==> src/rtl/in_signal_pkg.sv <==
// rtl/in_signal_pkg.sv - shared symbol types and FIFO occupancy states for InSignal/OutSignal blocks
package in_signal_pkg;
    localparam int SYM_W = 3;

    typedef logic [SYM_W-1:0] sym_t;

    typedef enum logic [1:0] {
        OCC_EMPTY,
        OCC_PARTIAL,
        OCC_FULL
    } occ_state_t;
endpackage

==> src/rtl/in_signal_fifo.sv <==
// rtl/in_signal_fifo.sv - symbol FIFO with count-tracked occupancy, simultaneous push/pop and flush
module in_signal_fifo #(
    parameter int DEPTH = 4,
    parameter int SYM_W = 3
) (
    input  logic                     clk,
    input  logic                     rst_n,
    input  logic [SYM_W-1:0]         wrData,
    input  logic                     push,
    input  logic                     pop,
    input  logic                     flush,
    output logic [SYM_W-1:0]         rdData,
    output logic                     rdValid,
    output logic                     full,
    output logic                     pushAcc,
    output logic [$clog2(DEPTH):0]   count
);
    import in_signal_pkg::*;

    localparam int PW = $clog2(DEPTH);
    localparam logic [PW:0] FULL_CNT = (PW+1)'(DEPTH);

    logic [SYM_W-1:0] mem [DEPTH];
    logic [PW-1:0]    wrPtr;
    logic [PW-1:0]    rdPtr;
    logic [PW:0]      cnt;
    logic [PW:0]      cntNext;
    logic             popAcc;
    occ_state_t       occState;
    occ_state_t       occNext;

    // A pop on a full FIFO frees the slot the same edge, so the push is taken too.
    always_comb begin
        popAcc  = pop & (occState != OCC_EMPTY) & ~flush;
        pushAcc = push & ~flush & ((occState != OCC_FULL) | popAcc);
        cntNext = cnt;
        occNext = occState;
        if (flush) begin
            cntNext = '0;
        end else if (pushAcc & ~popAcc) begin
            cntNext = cnt + 1'b1;
        end else if (popAcc & ~pushAcc) begin
            cntNext = cnt - 1'b1;
        end
        if (cntNext == '0) begin
            occNext = OCC_EMPTY;
        end else if (cntNext == FULL_CNT) begin
            occNext = OCC_FULL;
        end else begin
            occNext = OCC_PARTIAL;
        end
    end

    always_ff @(posedge clk or negedge rst_n) begin
        if (!rst_n) begin
            occState <= OCC_EMPTY;
            cnt      <= '0;
            wrPtr    <= '0;
            rdPtr    <= '0;
        end else begin
            occState <= occNext;
            cnt      <= cntNext;
            if (flush) begin
                wrPtr <= '0;
                rdPtr <= '0;
            end else begin
                if (pushAcc) wrPtr <= wrPtr + 1'b1;
                if (popAcc)  rdPtr <= rdPtr + 1'b1;
            end
        end
    end

    // Storage needs no reset: the read port is masked whenever the FIFO is empty.
    always_ff @(posedge clk) begin
        if (pushAcc) mem[wrPtr] <= wrData;
    end

    assign rdValid = (occState != OCC_EMPTY);
    assign full    = (occState == OCC_FULL);
    assign rdData  = rdValid ? mem[rdPtr] : '0;
    assign count   = cnt;
endmodule

==> src/rtl/in_signal_rx.sv <==
// rtl/in_signal_rx.sv - InSignal receiver: strobed capture into FIFO, sticky overflow, optional drop counter (IN_SIGNAL_RX_OVF_CNT_EN)
module in_signal_rx #(
    parameter int DEPTH = 4,
    parameter int SYM_W = 3
) (
    input  logic                     clk,
    input  logic                     rst_n,
    input  logic [SYM_W-1:0]         InSignal,
    input  logic                     InSignal0,
    input  logic                     flush,
    input  logic                     clr_ovf,
    input  logic                     rd_ready,
    output logic                     rd_valid,
    output logic [SYM_W-1:0]         rd_data,
    output logic [$clog2(DEPTH):0]   count,
    output logic                     overflow
`ifdef IN_SIGNAL_RX_OVF_CNT_EN
    ,
    output logic [7:0]               ovf_cnt
`endif
);
    import in_signal_pkg::*;

    logic pop;
    logic full;
    logic pushAcc;
    logic drop;

    assign pop = rd_valid & rd_ready;

    in_signal_fifo #(
        .DEPTH (DEPTH),
        .SYM_W (SYM_W)
    ) u_fifo (
        .clk     (clk),
        .rst_n   (rst_n),
        .wrData  (InSignal),
        .push    (InSignal0),
        .pop     (pop),
        .flush   (flush),
        .rdData  (rd_data),
        .rdValid (rd_valid),
        .full    (full),
        .pushAcc (pushAcc),
        .count   (count)
    );

    // A symbol discarded by flush is not a drop.
    assign drop = InSignal0 & full & ~pushAcc & ~flush;

    always_ff @(posedge clk or negedge rst_n) begin
        if (!rst_n) begin
            overflow <= 1'b0;
        end else if (drop) begin
            overflow <= 1'b1;
        end else if (clr_ovf) begin
            overflow <= 1'b0;
        end
    end

`ifdef IN_SIGNAL_RX_OVF_CNT_EN
    always_ff @(posedge clk or negedge rst_n) begin
        if (!rst_n) begin
            ovf_cnt <= '0;
        end else if (drop) begin
            if (clr_ovf) begin
                ovf_cnt <= 8'd1;
            end else if (ovf_cnt != 8'hFF) begin
                ovf_cnt <= ovf_cnt + 8'd1;
            end
        end else if (clr_ovf) begin
            ovf_cnt <= '0;
        end
    end
`endif
endmodule

==> config.mk <==
export PLATFORM = ihp-sg13g2
export DESIGN_NAME = in_signal_rx
export DESIGN_NICKNAME = d
export VERILOG_FILES = /design/src/rtl/in_signal_pkg.sv /design/src/rtl/in_signal_fifo.sv /design/src/rtl/in_signal_rx.sv
export SDC_FILE = /design/constraint.sdc
export NUM_CORES = 1
export LEC_CHECK = 0
export BUFFER_PORTS_ARGS = -buffer_cell sg13g2_buf_4
export CORE_MARGIN = 18
export CORE_UTILIZATION = 39
export DETAILED_ROUTE_END_ITERATION = 6
export GPL_TIMING_DRIVEN = 0
export PLACE_DENSITY_LB_ADDON = 0.05
export SLEW_MARGIN = 20
export SYNTH_ARGS = -nofsm -noshare
export SYNTH_HDL_FRONTEND = slang
export SYNTH_SLANG_ARGS = --single-unit
==> constraint.sdc <==
create_clock -name clk -period 0.9 [get_ports clk]
set_input_delay 0.18 -clock clk [delete_from_list [all_inputs] [get_ports clk]]
set_output_delay 0.18 -clock clk [all_outputs]
set_load 0.05 [all_outputs]
==> impl_results.md <==
- First-pass GRT wire length: 5450 um
- Min setup slack post-route: -0.145 ns
- RSZ-0062 raised after global routing: yes
- Post-Syn Area: 2010 um^2
- Final Hold Violating Endpoints: 0
- Final setup violation count: 22
- Port bufs: 16
- Top Ports: 17
- Post-DP HPWL: 2420 um
- Violated checks: negative setup slack
- Routed Antenna Nets: 0
- Die height: 108 um
- Most frequent cells in the layout: 18 x buf_4, 18 x dfrbpq_1, 17 x mux2_1, 15 x buf_1, 12 x tiehi
- Worst rel slew slack: 90.3%
- Vias in the first global route: 879
- Arrival time worst endpoint: 0.86 ns
- All-Layer GR Usage: 4.42%
- Status: finished with violations
- Starting DRC count in detailed routing: 29
- Register area share after synthesis: 53.7%
- Max VDD drop: 0.00923 V
- Pwr dens: 1030 nW/um^2
- Post-synthesis register bit count: 22
- Initial DRT Pass Iterations: 4
- Crit end category: output pin
- # rows: 18
- Diodes inserted: 0
- Metal4 Routed Length: 0 um
- CTS tree: built
- Hold depth: 2
- Max H-tree Level: 2
- Fin crit share: 116%
- Global route overflow: 0
- Yosys Warn Count: 1
- Worst skew pair latency: 0.19 ns
- Tap Count: 0
- Max Buffers Root-to-Sink: 2
- Setup CP Type: register to output pin
- Initial antenna violation count: 0
- Hold-fix buffers, CTS: 0
- Post-route setup TNS: -1.22 ns
- Root buffer cell: buf_4
- Clock Skews: 0.00231 ns
- Area Growth Syn to Fin: 36.1%
- DRC: 0
- Metal2 Routed Length: 1870 um
- Layout Cells excl Fill: 153
- Max-fanout violation count: 0
- Worst R2R Path Depth: 5
- Fin crit period: 1.04 ns
- Hold WC Path Type: input port to register
- DR WL/cell: 22.1 um
- Critical Path RT: 0.72 ns
- Post-Syn Instances: 95
- Vias/cell: 5.16
- Core area: 4830 um^2
- CTS Sinks: 22
- Startpoint types: register
- Crit path max fanout: 4
- Via count: 789
- TritonCTS buffer count: 5
- Slew Limit Fails: 0
- Clock-pin slew on the worst setup and hold paths: 0.04 ns
- Fmax: 957 MHz
- GPL Wtd Cong: 0.454
- Final wirelength: 3380 um
- Routed wl Metal3: 1510 um
- Die ar.: 11,600 um^2
- Placed cell count: 124
- Cell variety after synth: 23
- MaxCap Viol Count: 0
- Largest net degree at the start of global routing: 9
- Die W: 108 um
- Nets@finish: 161
- Actual slew at the worst max-slew pin: 0.244 ns
- Average size of a mapped cell: 21.1 um^2
- Share of cells above drive strength 1: 32.7%
- Initial Util: 41.5%
- Leak Pwr: 150 nW
logic make-up (layout without fill, tap and decap cells):
kind of cell	count (synthesis)	in the layout	share of synthesized area, %
compound gates	9	9	4.34
mux	20	20	21.1
flops	22	22	53.7
other cells	1	12	0.362
simple gates	31	31	14.7
xor+xnor	5	5	3.62
buf+inv	7	54	2.17
metal layers:
layer	vias up	part of all wire [%]	GRT usage, %
Metal2	333	55	11.0
Metal5	-	0	0
Metal1	456	-	-
Metal3	0	45	7.17
Metal4	0	0	0
repair_timing:
| action | in CTS | in global routing |
|---|---|---|
| pin swaps | 7 | 3 |
| setup buffers | 18 | 4 |
| setup endpoints to repair | 22 | 24 |
| resized for setup | 13 | 13 |
through the flow:
step / instance area [um^2] / total power [mW] / worst slack, ns / utilization (%) / hold slack [ns]
after floorplan: 2100 / 2.08 / 0.00103 / - / 0.262
after global placement: 2330 / 2.25 / -0.199 / 48.2 / 0.282
after detailed placement: 2350 / 2.26 / -0.213 / 48.5 / 0.285
after CTS: 2630 / 2.79 / -0.159 / 54.5 / 0.139
after global routing: 2730 / 2.95 / -0.198 / 56.5 / 0.125
final: 2730 / 2.82 / -0.145 / 56.5 / 0.145
power breakdown:
part / internal (mW) / total, mW / switching, mW
logic: 0.416 / 0.721 / 0.305
clock network: 0.224 / 0.441 / 0.217
registers: 1.57 / 1.66 / 0.0930
flip-flops by register name (all words and copies together) (netlist names):
register and count:
u_fifo.rdPtr 2, u_fifo.mem 12, overflow 1, u_fifo.occState 2, u_fifo.count 3, u_fifo.wrPtr 2
area by class of cell:
type	instances	area, um^2
timing repair buffer	39	503
buffer	2	16.3
clock inverter	2	10.9
inverter	5	32.7
fill	257	2100
multi-input combinational	65	916
tie	12	87.1
clock buffer	6	79.8
sequential	22	1090
worst max-delay path, cell delays in order, from the launching register on:
cell	delay, ns
dfrbpq_2	0.25
mux4_1	0.25
nor2b_2	0.09
buf_8	0.09
Yosys cell counts:
master	count	area, um^2
buf_2	1	9.07
a21oi_2	1	14.5
or4_1	1	14.5
a21oi_1	2	18.1
nor2b_1	7	63.5
dfrbpq_1	22	1080
nand2b_1	3	27.2
nor3_1	2	18.1
nand3b_1	1	12.7
or2_1	1	9.07
buf_1	1	7.26
mux4_1	3	114
inv_1	5	27.2
tiehi	1	7.26
nor2_1	8	58.1
nand3_1	3	27.2
xnor2_1	5	72.6
nor3_2	2	32.7
or3_1	1	12.7
nand2_1	1	7.26
and3_1	1	12.7
o21ai_1	6	54.4
mux2_1	17	308
final timing paths:
kind                                     from                  to  slack [ns]
max                           u_fifo.rdPtr[0]          rd_data[1]       -0.14
min                                   clr_ovf            overflow        0.14
max reg2reg                u_fifo.occState[0]     u_fifo.count[2]       -0.11
min reg2reg                          overflow            overflow        0.30
max in group asynchronous               rst_n     u_fifo.wrPtr[0]        0.42
min in group asynchronous               rst_n  u_fifo.occState[1]        0.18
Note: power is estimated with default switching activity, not from simulation.
